==> config.mk <==
export PLATFORM = ihp-sg13g2
export DESIGN_NAME = bcd_display_scan
export DESIGN_NICKNAME = d
export VERILOG_FILES = /design/src/rtl/bcd_display_scan.sv
export SDC_FILE = /design/constraint.sdc
export NUM_CORES = 1
export LEC_CHECK = 0
export ABC_AREA = 0
export BUFFER_PORTS_ARGS = -buffer_cell sg13g2_buf_2
export CAP_MARGIN = 15
export CORE_ASPECT_RATIO = 1.4
export CORE_UTILIZATION = 53
export CTS_BUF_LIST = sg13g2_buf_4 sg13g2_buf_8
export DETAILED_ROUTE_END_ITERATION = 12
export PLACE_DENSITY = 0.82
export SYNTH_ARGS = -nofsm -noshare
export SYNTH_HDL_FRONTEND = slang
export SYNTH_SLANG_ARGS = --single-unit
==> constraint.sdc <==
create_clock -name clk -period 1.6 [get_ports clk]
set_clock_uncertainty 0.2 [all_clocks]
set_input_delay 0.08 -clock clk [delete_from_list [all_inputs] [get_ports clk]]
set_output_delay 0.08 -clock clk [all_outputs]
set_load 0.01 [all_outputs]
==> src/rtl/bcd_display_scan.sv <==
// Scans a double-buffered 16-bit packed BCD value plus sign onto a 4-digit
// multiplexed 7-segment display. Define LZ_BLANK_EN for leading-zero blanking.
module bcd_display_scan #(
  parameter int unsigned REFRESH_DIV = 50000
) (
  input  logic        clk,
  input  logic        reset,
  input  logic        load,
  input  logic [15:0] bcd,
  input  logic        neg,
  output logic        pending,
  output logic [3:0]  an,
  output logic [6:0]  seg,
  output logic        dp
);

  localparam int unsigned CW = (REFRESH_DIV > 1) ? $clog2(REFRESH_DIV) : 1;
  localparam logic [CW-1:0] SLOT_LAST = CW'(REFRESH_DIV - 1);

  logic [CW-1:0] slot_q, slot_d;
  logic [1:0]    idx_q, idx_d;
  logic [15:0]   shadow_bcd_q, shadow_bcd_d;
  logic          shadow_neg_q, shadow_neg_d;
  logic [15:0]   disp_bcd_q, disp_bcd_d;
  logic          disp_neg_q, disp_neg_d;
  logic          pending_q, pending_d;
  logic [3:0]    an_q, an_d;
  logic [6:0]    seg_q, seg_d;
  logic          dp_q, dp_d;

  logic          tc;
  logic          boundary;
  logic [3:0]    digit;
  logic          show_neg;
`ifdef LZ_BLANK_EN
  logic [1:0]    msd;
`endif

  function automatic logic [6:0] seg_code(input logic [3:0] n);
    case (n)
      4'd0:    seg_code = 7'h7E;
      4'd1:    seg_code = 7'h30;
      4'd2:    seg_code = 7'h6D;
      4'd3:    seg_code = 7'h79;
      4'd4:    seg_code = 7'h33;
      4'd5:    seg_code = 7'h5B;
      4'd6:    seg_code = 7'h5F;
      4'd7:    seg_code = 7'h70;
      4'd8:    seg_code = 7'h7F;
      4'd9:    seg_code = 7'h7B;
      default: seg_code = 7'h4F;
    endcase
  endfunction

  always_comb begin
    tc       = (slot_q == SLOT_LAST);
    boundary = tc && (idx_q == 2'd3);

    slot_d = tc ? '0 : slot_q + CW'(1);
    idx_d  = tc ? idx_q + 2'd1 : idx_q;

    // The display copies the shadow as it stood before any same-cycle load,
    // so a load on the boundary is deferred by one whole frame.
    shadow_bcd_d = shadow_bcd_q;
    shadow_neg_d = shadow_neg_q;
    disp_bcd_d   = disp_bcd_q;
    disp_neg_d   = disp_neg_q;
    pending_d    = pending_q;
    if (boundary && pending_q) begin
      disp_bcd_d = shadow_bcd_q;
      disp_neg_d = shadow_neg_q;
      pending_d  = 1'b0;
    end
    if (load) begin
      shadow_bcd_d = bcd;
      shadow_neg_d = neg;
      pending_d    = 1'b1;
    end

    digit    = disp_bcd_q[{idx_q, 2'b00} +: 4];
    show_neg = disp_neg_q && (disp_bcd_q != 16'h0000);
    an_d     = ~(4'b0001 << idx_q);

`ifdef LZ_BLANK_EN
    msd = 2'd0;
    for (int unsigned i = 1; i < 4; i++) begin
      if (disp_bcd_q[4*i +: 4] != 4'h0) msd = 2'(i);
    end
    if (idx_q > msd) begin
      seg_d = (show_neg && (idx_q == msd + 2'd1)) ? 7'h01 : 7'h00;
    end else begin
      seg_d = seg_code(digit);
    end
    dp_d = show_neg && (msd == 2'd3) && (idx_q == 2'd3);
`else
    seg_d = seg_code(digit);
    dp_d  = show_neg && (idx_q == 2'd3);
`endif
  end

  always_ff @(posedge clk or posedge reset) begin
    if (reset) begin
      slot_q       <= '0;
      idx_q        <= '0;
      shadow_bcd_q <= '0;
      shadow_neg_q <= 1'b0;
      disp_bcd_q   <= '0;
      disp_neg_q   <= 1'b0;
      pending_q    <= 1'b0;
      an_q         <= '1;
      seg_q        <= '0;
      dp_q         <= 1'b0;
    end else begin
      slot_q       <= slot_d;
      idx_q        <= idx_d;
      shadow_bcd_q <= shadow_bcd_d;
      shadow_neg_q <= shadow_neg_d;
      disp_bcd_q   <= disp_bcd_d;
      disp_neg_q   <= disp_neg_d;
      pending_q    <= pending_d;
      an_q         <= an_d;
      seg_q        <= seg_d;
      dp_q         <= dp_d;
    end
  end

  assign pending = pending_q;
  assign an      = an_q;
  assign seg     = seg_q;
  assign dp      = dp_q;

endmodule

# --- Word-level counts from Yosys, hierarchy flattened ---
# Memory sizes are Yosys's and may differ from the RTL's. A register that Yosys moved wholly into a read port is not among the register bits.
# Cells that the tools add are included.
# Widths: inputs -> output; s select.
word_totals:
  register_bits: 58
  romBits: 112
  input_bits: 20
  out_inout_bits: 13
  elab_cells: 26
  memories: 1
classes:
  add_sub_neg: 2
  n_eq_ne: 2
  n_shift: 2
  n_mux: 3
  n_bitwise: 1
  n_reduce_logical: 6
memory_table:
  columns: ["memory", "words", "word_bits", "read_ports", "rd_ports_with_merged_regs", "write_ports", "line", "rtl"]
  rows:
  - ["(name not given)", 16, 7, 1, 1, 0, "40", "case (n)"]
ops:
  columns: ["op", "count"]
  rows:
  - ["$add 16x1->16 const B", 1]
  - ["$eq 16x16->1 const B", 1]
  - ["$mux 16", 1]
  - ["$reduce_bool 16->1", 1]
  - ["$shiftx 16x5->4", 1]
  - ["$logic_and 1x1->1", 4]
  - ["$not 4->4", 1]
  - ["$shl 1x2->4 const A", 1]
  - ["$add 2x1->2 const B", 1]
  - ["$eq 2x2->1 const B", 1]
  - ["$mux 1", 2]
  - ["$reduce_bool 2->1", 1]

# --- Logic depth before layout (Yosys ltp) ---
# Gate-level depths: netlist of the first run.
depth:
  ltp_word: 5
  depth_mapped: 7
  mapped_depth_nobuf: 4

# --- Least setup slack after synthesis of the first run ---
# Ideal clock, no wire load.
synth_timing:
  path_type: "reg2reg"
  start: "reg slot_q[0]"
  end: "reg disp_bcd_q[10]"
  setup_time_ns: 0.122
  arrival_time_ns: 1.085
  required_time_ns: 1.278
  slack_ns: 0.193
  stages_incl_launch_ff: 7
  n_path_buf: 2
  synth_period_minus_slack_ns: 1.407
  cell_sequence: "dfrbpq_1 -> nand4_1 -> nor2_2 -> and4_1 -> buf_8 -> buf_16 -> mux2_1"
synth_between:
  elab_chain_len: 3
synth_lines:
  columns: ["element", "line", "rtl"]
  rows:
  - ["start, declared", "20", "logic [CW-1:0] slot_q, slot_d;"]
  - ["start signal, assigned", "114", "slot_q <= slot_d;"]
  - ["$eq 16x16->1", "56", "tc = (slot_q == SLOT_LAST);"]
  - ["$logic_and 1x1->1", "57", "boundary = tc && (idx_q == 2'd3);"]
  - ["$logic_and 1x1->1", "69", "if (boundary && pending_q) begin"]
  - ["end signal, assigned", "118", "disp_bcd_q <= disp_bcd_d;"]
  - ["end, declared", "24", "logic [15:0] disp_bcd_q, disp_bcd_d;"]
# Every way passes these cells.
# A chain may end at the register's enable or synchronous reset.

# --- Worst setup path after layout of the first run ---
layout_timing:
  start: "reg slot_q[12]"
  end: "reg disp_bcd_q[8]"
# Same word-level chain as after synthesis.

==> results of run 1 <==
[worst paths after layout]
check	to	slack, ps
max in group asynchronous	seg[3]	520
worst max register to register	disp_bcd_q[8]	110
worst min-delay path	dp	100
worst min register to register	dp	100
min in group asynchronous	shadow_bcd_q[15]	160
worst max-delay path	disp_bcd_q[8]	110
[cells by family (layout without fill, tap and decap cells)]
group,after synthesis,after routing,synth area share
AND/OR/NAND/NOR,60,60,0.112
AO/OA/AOI/OAI,11,11,0.0201
buffers and inverters,18,129,0.0327
multiplexers,40,40,0.162
flip-flops,65,65,0.630
XOR/XNOR,15,15,0.0431
[through the flow]
step                power [uW]  std cells  cell area [um^2]
global route              3710        320              6400
finish                    3590        320              6400
CTS                       3600        320              6390
detailed placement        2310        257              5410
global placement          2300        257              5410
floorplan                 2270        209              5050
[metal layers]
metal	vias to the layer above	wire [um]	part of all wire
Metal4	0	233	0.030
Metal3	32	2960	0.38
Metal1	999	-	-
Metal2	786	4550	0.59
Metal5	-	0	0
[power by group]
part	internal [uW]	switching, uW	total [uW]
sequential	2190	16.1	2210
clock	780	459	1240
combinational	97.1	44.8	142
[synth_stat cells, types with 4 or more instances]
cell type and n:
xnor2_1 11, nor4_1 6, a21oi_1 6, inv_1 12
nor2_1 9, mux4_1 4, nand2b_1 5, nand2_1 9
mux2_2 8, o21ai_1 4, dfrbpq_1 65, nand4_1 4
nand3_1 7, xor2_1 4, mux2_1 28
[worst max-delay path: cells and delay by family (launching register included)]
family | cells | cell delay [ps]
buf+inv | 1 | 170
simple gates | 3 | 590
mux | 1 | 200
flops | 1 | 210
[cell type report]
type                    instances  area (um^2)
multi-input cells             126         1720
flip-flops and latches         65         3180
repair buffers                 85          958
clock buffers                  17          392
fillers                       389         2910
clock inverters                15         81.6
inverters                      12         67.1
[registers in the layout (all words and copies together) (netlist names)]
| signal | count |
|---|---|
| an | 4 |
| disp_bcd_q | 16 |
| disp_neg_q | 1 |
| dp | 1 |
| idx_q | 2 |
| pending | 1 |
| seg | 7 |
| shadow_bcd_q | 16 |
| shadow_neg_q | 1 |
| slot_q | 16 |
[repair_timing]
action | in CTS | in global routing
hold buffers | 31 | 0
setup endpoints to repair | 0 | 7
setup buffers | 0 | 0
gates resized for setup | 0 | 2
endpoints found under the hold margin | 23 | 0
==> run_results.csv, run 1 <==
group,metric,value,unit
layout,final_common_cell,"dfrbpq_1",
floorplan,die_y,151,um
global_route,grt_pass1_vias,1932,
synth,synth.largest_area_cell,"dfrbpq_1",
synth,ys_seq_area_frac,0.630,
global_route,grt_pass1_wl,12600,um
drt,firstDrtPassIters,4,
global_route,metal4_usage,0.00139,
drt,drt_iter0_drc,105,
timing,period_minus_slack,1490,ps
global_route,grt_max_degree,17,
floorplan,taps,0,
floorplan,start_util,0.543,
timing,holdWs,98.7,ps
worst_setup_path,worst-setup-path-type,"flop to flop",
synth,synth_area,5050,um^2
clock_network,cts_tree,"done",
layout,drive_gt1_frac,0.197,
floorplan,die_area,17700,um^2
clock_network,h-tree-depth,4,
placement,io_buffer_count,32,
power_and_ir_drop,powerDensity,561,nW/um^2
worst_setup_path,reg2regPathDepth,5,
worst_setup_path,cp_slowest_stage_delay,300,ps
worst_setup_path,worst_setup_path_start_kind,"flop",
status,status,"finished with violations",
global_route,grtUsagemetal2,0.194,
worst_setup_path,worstPathArrival,1500,ps
worst_setup_path,critPathCaptureType,"flop",
layout,final_util,0.688,
timing,drv_fanout,1,
worst_setup_path,r2r_start,"slot_q[12]",
layout,fin_nets,327,
layout,antenna_cells,0,
synth,yosysUniqueCellTypes,29,
synth,synth_top_area_share,0.630,
timing,max_slew_margin,0.903,
synth,yosys_most_used_dff,"dfrbpq_1",
floorplan,rows,30,
global_route,antenna_found_initial,0,
drt,wl_per_cell,24.2,um
placement,gp_congestion,0.467,
timing,hold_violations,0,
drt,ant_nets,0,
floorplan,die_width,118,um
worst_setup_path,required,1610,ps
worst_setup_path,cp_slowest_cell,"and4_2",
worst_setup_path,worst-path-max-fanout,8,
layout,layout_common_cells,"dfrbpq_1, buf_2, dlygate4sd3_1",
clock_network,clockBufferDepth,2,
clock_network,clock_latency,330,ps
drt,routed_wl,7730,um
power_and_ir_drop,ir_drop,3660,uV
floorplan,core_region_area,9310,um^2
synth,syn_inst,209,
drt,vias_per_cell,5.68,
hold_path,holdPathStages,1,
synth,syn_nets,229,
clock_network,cts_root_buf,"buf_4",
worst_setup_path,cp-startpoint,"slot_q[12]",
hold_path,hp-start,"disp_neg_q",
clock_network,clk_pin_slew,30,ps
status,violations,"fanout limit",
timing,worst_slack,111,ps
timing,setup_violations,0,
synth,synth_area_leaders,"dfrbpq_1, mux2_1, mux2_2, xnor2_1, mux4_1",
placement,dpl_worst_slack,113,ps
floorplan,io_pins,33,
clock_network,cts_buffers,17,
synth,postSynthAreaPerCell,24.2,um^2
timing,worst-slew-pin-transition,244,ps
drt,vias,1817,
global_route,use_metal3,0.0912,
timing,min_period_over_period,0.931,
job,drv_cap,0,
worst_setup_path,path_cells,"or2_1 > nor3_1 > and4_2 > buf_2 > mux2_2",
timing,rsz0062_at_grt,"no",
global_route,track_usage,0.0677,
hold_path,min_path_type,"flop to flop",
drt,drc,0,
global_route,busiest_layer,"Metal2",
clock_network,clock_sinks,65,
layout,syn_to_final_growth,26.6,%
power_and_ir_drop,power_leakage,0.237,uW
global_route,grt_overflow_total,0,
timing,fmax,671,MHz
placement,dpl.hpwl,5050,um
synth,ys_ff_latch,65,
timing,finalSetupTns,0,ps
timing,drv_slew,0,
synth,yosys_warnings,1,
Note: power is estimated with default switching activity, not from simulation.
==> run 2: changes to the inputs <==
RECOVER_POWER = 100   (was default)
==> run 2 against run 1 <==
  * The run still ends with fanout limit unresolved
  * Die area unchanged
  * Global-route usage unchanged
  * Critical path depth stayed put
  * Wire length shrank 0.49%
  * Non-clock buffer count unchanged
  * Maximum frequency about the same
  * Combinational power about the same
  * Register-to-register slack barely moved
  * Clock power about the same
  * Largest cell class unchanged
  * Largest power group unchanged
==> run_results.csv, run 2 (synthesis gave the netlist of run 1 again) <==
group,metric,value,unit
status,status,"finished with violations",
status,violations,"fanout limit",
placement,gp_congestion,0.467,
drt,vias,1807,
timing,hold_violations,0,
timing,min_period_over_period,0.931,
placement,dpl.hpwl,5050,um
clock_network,h-tree-depth,4,
hold_path,min_path_type,"flop to flop",
power_and_ir_drop,power.share.switching,0.144,
timing,fmax,671,MHz
drt,drt_iter0_drc,88,
timing,drv_fanout,1,
floorplan,core_region_area,9310,um^2
worst_setup_path,reg2regPathDepth,5,
worst_setup_path,required,1610,ps
power_and_ir_drop,clkPwrFrac,0.345,
power_and_ir_drop,power_frac_seq,0.616,
timing,rsz0062_at_grt,"no",
clock_network,post_cts.repair.setup_buffers,0,
worst_setup_path,worst_setup_path_start_kind,"flop",
clock_network,clock_sinks,65,
hold_path,min_to,"dp",
layout,final_common_cell,"dfrbpq_1",
worst_setup_path,worst-setup-path-type,"flop to flop",
worst_setup_path,cp-startpoint,"slot_q[12]",
clock_network,cts_buffers,17,
floorplan,io_pins,33,
floorplan,rows,30,
power_and_ir_drop,combPwrFrac,0.039,
layout,reg.largest.list,"disp_bcd_q x16, shadow_bcd_q x16, slot_q x16",
layout,antenna_cells,0,
timing,finalSetupTns,0,ps
drt,firstDrtPassIters,4,
clock_network,cts_root_buf,"buf_4",
clock_network,clock_latency,330,ps
global_route,grt_max_degree,17,
drt,vias_per_cell,5.65,
placement,io_buffer_count,32,
worst_setup_path,worst-path-max-fanout,8,
global_route,track_usage,0.0677,
global_route,grt_overflow_total,0,
power_and_ir_drop,intPower,3070,uW
global_route,grt_pass1_vias,1932,
clock_network,clk_pin_slew,30,ps
worst_setup_path,ff2ff_setup_slack,110,ps
floorplan,die_y,151,um
global_route,grt_pass1_wl,12600,um
floorplan,start_util,0.543,
layout,syn_to_final_growth,26.0,%
power_and_ir_drop,ir_drop,3660,uV
hold_path,hp-start,"disp_neg_q",
layout,fill_cells,397,
floorplan,taps,0,
layout,layout_common_cells,"dfrbpq_1, buf_1, dlygate4sd3_1",
drt,wl_per_cell,24.0,um
global_route,antenna_found_initial,0,
worst_setup_path,worstPathArrival,1500,ps
drt,ant_nets,0,
timing,worst-slew-pin-transition,283,ps
hold_path,holdPathStages,1,
clock_network,cts_tree,"done",
layout,drive_gt1_frac,0.147,
floorplan,die_width,118,um
timing,setup_violations,0,
worst_setup_path,rr_endpoint,"disp_bcd_q[8]",
clock_network,clockBufferDepth,2,
timing,drv_slew,0,
power_and_ir_drop,power_leakage,0.237,uW
timing,holdWs,98.4,ps
worst_setup_path,critPathCaptureType,"flop",
timing,max_slew_margin,0.887,
layout,fin_nets,327,
job,drv_cap,0,
drt,routed_wl,7700,um
worst_setup_path,r2r_start,"slot_q[12]",
power_and_ir_drop,power.switching,518,uW
power_and_ir_drop,powerDensity,564,nW/um^2
timing,period_minus_slack,1490,ps
drt,drc,0,
floorplan,die_area,17700,um^2
[run 2: power by group through the flow]
stage	registers, uW	logic, uW	clock network, uW
6_report	2210	141	1240
5_1_grt	2210	153	1340
4_1_cts	2210	138	1260
3_5_place_dp	2230	76.1	0
3_3_place_gp	2230	74.0	0
2_1_floorplan	2220	47.3	0
[run 2: stage by stage]
| step | worst slack, ps | power [uW] | cells | area [um^2] | util |
|---|---|---|---|---|---|
| floorplan | 193 | 2270 | 209 | 5050 | - |
| CTS | 96.3 | 3600 | 320 | 6390 | 0.686 |
| global route | 35.8 | 3710 | 320 | 6360 | 0.684 |
| detailed placement | 113 | 2310 | 257 | 5410 | 0.581 |
| finish | 110 | 3590 | 320 | 6360 | 0.684 |
| global placement | 146 | 2300 | 257 | 5410 | 0.581 |
[run 2: per-layer routing]
metal | global-route usage | wire length [um]
Metal2 | 0.194 | 4620
Metal3 | 0.0912 | 2930
Metal4 | 0.00139 | 146
Metal5 | 0 | 0
[run 2: what timing repair did]
| item | in CTS | in global routing |
|---|---|---|
| hold buffers | 31 | 0 |
| endpoints found under the hold margin | 23 | 0 |
| resized for setup | 0 | 2 |
| setup endpoints to repair | 0 | 7 |
[run 2: how the worst max path moves through the flow]
stage                     end
6_report        disp_bcd_q[8]
3_3_place_gp   disp_bcd_q[13]
3_5_place_dp   disp_bcd_q[12]
2_1_floorplan  disp_bcd_q[10]
5_1_grt            slot_q[15]
4_1_cts         disp_bcd_q[9]
[run 2: worst max-delay path, stage by stage, from the launching register on]
cell and delay (ps):
dfrbpq_1 210, or2_1 150, nor3_1 140, and4_2 300, buf_2 170, mux2_2 200
[run 2: final cells by class]
type / instances / area, um^2 / area share
flip-flops and latches: 65 / 3180 / 0.500
multi-input cells: 126 / 1710 / 0.269
repair buffers: 85 / 933 / 0.147
clock buffers: 17 / 392 / 0.0616
clock inverters: 15 / 81.6 / 0.0128
inverters: 12 / 65.3 / 0.0103
==> run 3: changes to the inputs <==
CORE_UTILIZATION = 45   (was 53)
PLACE_DENSITY = 0.72   (was 0.82)
==> run 3 against run 2 <==
  * The flow still finishes with violations (fanout limit)
  * Total power increased by 0.46%
  * Wire length down 4.0%
  * Sequential power hardly changed
  * Hold slack about the same
  * Critical path depth increased by 1
  * Sequential share of layout area down 0.87 points
  * Global-route usage down 1.1 points
  * Critical path type unchanged
  * Largest cell class unchanged
  * Largest power group unchanged
==> run_results.csv, run 3 (synthesis gave the netlist of run 1 again) <==
group,metric,value,unit
worst_setup_path,worstPathArrival,1460,ps
layout,syn_to_final_growth,28.2,%
global_route,grt_pass1_vias,1887,
status,status,"finished with violations",
job,drv_cap,0,
worst_setup_path,worst-path-max-fanout,8,
global_route,track_usage,0.0568,
clock_network,clock_sinks,65,
layout,final_common_cell,"dfrbpq_1",
hold_path,min_path_type,"flop to flop",
power_and_ir_drop,total_power,3610,uW
timing,min_period_over_period,0.906,
timing,max_slew_margin,0.901,
floorplan,start_util,0.468,
timing,drv_fanout,1,
power_and_ir_drop,ir_drop,4310,uV
power_and_ir_drop,intPower,3080,uW
worst_setup_path,worst_setup_path_start_kind,"flop",
drt,vias_per_cell,5.46,
layout,antenna_cells,0,
floorplan,io_pins,33,
timing,finalSetupTns,0,ps
placement,gp_congestion,0.477,
layout,drive_gt1_frac,0.141,
clock_network,post_cts.repair.setup_buffers,0,
floorplan,die_y,160,um
timing,drv_slew,0,
floorplan,die_width,125,um
worst_setup_path,path_cells,"or2_1 > nor3_1 > and4_1 > buf_8 > buf_8 > mux2_2",
global_route,grt_max_degree,17,
status,violations,"fanout limit",
worst_setup_path,cp_slowest_stage_delay,270,ps
drt,routed_wl,7390,um
power_and_ir_drop,power.switching,522,uW
global_route,grt_pass1_wl,12300,um
worst_setup_path,worst-setup-path-type,"flop to flop",
clock_network,cts_hold_buf,36,
power_and_ir_drop,powerDensity,557,nW/um^2
global_route,antenna_found_initial,0,
power_and_ir_drop,power_frac_seq,0.613,
layout,fill_cells,525,
drt,ant_nets,0,
timing,worst-slew-pin-transition,248,ps
clock_network,clk_pin_slew,30,ps
global_route,grt_overflow_total,0,
drt,drt_iter0_drc,86,
drt,vias,1779,
clock_network,clock_latency,330,ps
layout,layout_common_cells,"dfrbpq_1, dlygate4sd3_1, buf_1",
timing,rsz0062_at_grt,"no",
placement,io_buffer_count,32,
power_and_ir_drop,power.share.switching,0.145,
worst_setup_path,crit_top_cell,"buf_8",
power_and_ir_drop,clkPwrFrac,0.344,
timing,fmax,690,MHz
timing,setup_violations,0,
layout,fin_cells,326,
worst_setup_path,cp_slowest_cell,"and4_1",
clock_network,cts_tree,"done",
clock_network,cts_root_buf,"buf_4",
floorplan,rows,32,
drt,wl_per_cell,22.7,um
layout,fin_nets,333,
placement,dpl.cell_count,258,
floorplan,die_area,20000,um^2
timing,period_minus_slack,1450,ps
clock_network,h-tree-depth,4,
power_and_ir_drop,combPwrFrac,0.043,
timing,hold_violations,0,
drt,drc,0,
clock_network,cts-resized-gates,0,
worst_setup_path,required,1610,ps
worst_setup_path,critPathCaptureType,"flop",
drt,dr_wl_metal4,66,um
drt,routed-wl-metal3,2890,um
drt,metal2_length,4440,um
placement,dpl.hpwl,4990,um
clock_network,cts_buffers,17,
power_and_ir_drop,power_leakage,0.321,uW
floorplan,taps,0,
clock_network,clockBufferDepth,2,
floorplan,core_region_area,10800,um^2
layout,reg.largest.list,"disp_bcd_q x16, shadow_bcd_q x16, slot_q x16",
drt,firstDrtPassIters,4,
-- run 3: critical path, delay by kind of cell, from the launching register on --
| kind | cells | cell delay, ps |
|---|---|---|
| buf+inv | 2 | 220 |
| mux | 1 | 170 |
| flops | 1 | 210 |
| simple gates | 3 | 540 |
-- run 3: power by group through the flow --
stage / combinational [uW] / sequential, uW / clock [uW]
after detailed placement: 75.8 / 2230 / 0
after global routing: 166 / 2210 / 1350
after CTS: 151 / 2210 / 1260
after global placement: 73.9 / 2230 / 0
final: 154 / 2210 / 1240
after floorplan: 47.3 / 2220 / 0
-- run 3: area by class of cell --
type	instances	area [um^2]	area share
Multi-Input combinational cell	126	1700	0.263
Clock buffer	17	392	0.0605
Sequential cell	65	3180	0.492
Inverter	12	65.3	0.0101
Timing Repair Buffer	91	1050	0.162
Clock inverter	15	81.6	0.0126
-- run 3: path summary, 6_finish.rpt --
| kind | cells after the start | endpoint | slack [ps] | from |
|---|---|---|---|---|
| worst max-delay path | 6 | disp_bcd_q[9] | 150 | slot_q[12] |
| worst min-delay path | 1 | dp | 100 | disp_neg_q |
| worst max register to register | 6 | disp_bcd_q[9] | 150 | slot_q[12] |
| worst min register to register | 1 | dp | 100 | disp_neg_q |
| max in group asynchronous | 5 | dp | 540 | reset |
| min in group asynchronous | 4 | disp_bcd_q[1] | 340 | reset |
-- run 3: per-stage QoR --
step | hold slack [ps] | utilization | cell area, um^2 | setup WS, ps
finish | 98.2 | 0.600 | 6480 | 150
global route | 115 | 0.600 | 6480 | 36.3
CTS | 103 | 0.603 | 6510 | 138
detailed placement | 69.4 | 0.504 | 5450 | 150
global placement | 68.0 | 0.504 | 5450 | 169
floorplan | 9.21 | - | 5050 | 193
-- run 3: routing by layer --
metal / track usage / share of wire / vias to the layer above
Metal3: 0.0800 / 0.39 / 18
Metal2: 0.156 / 0.60 / 754
Metal4: 0.000944 / 0.0089 / 0
Metal5: 0 / 0 / -
Metal1: - / - / 1007
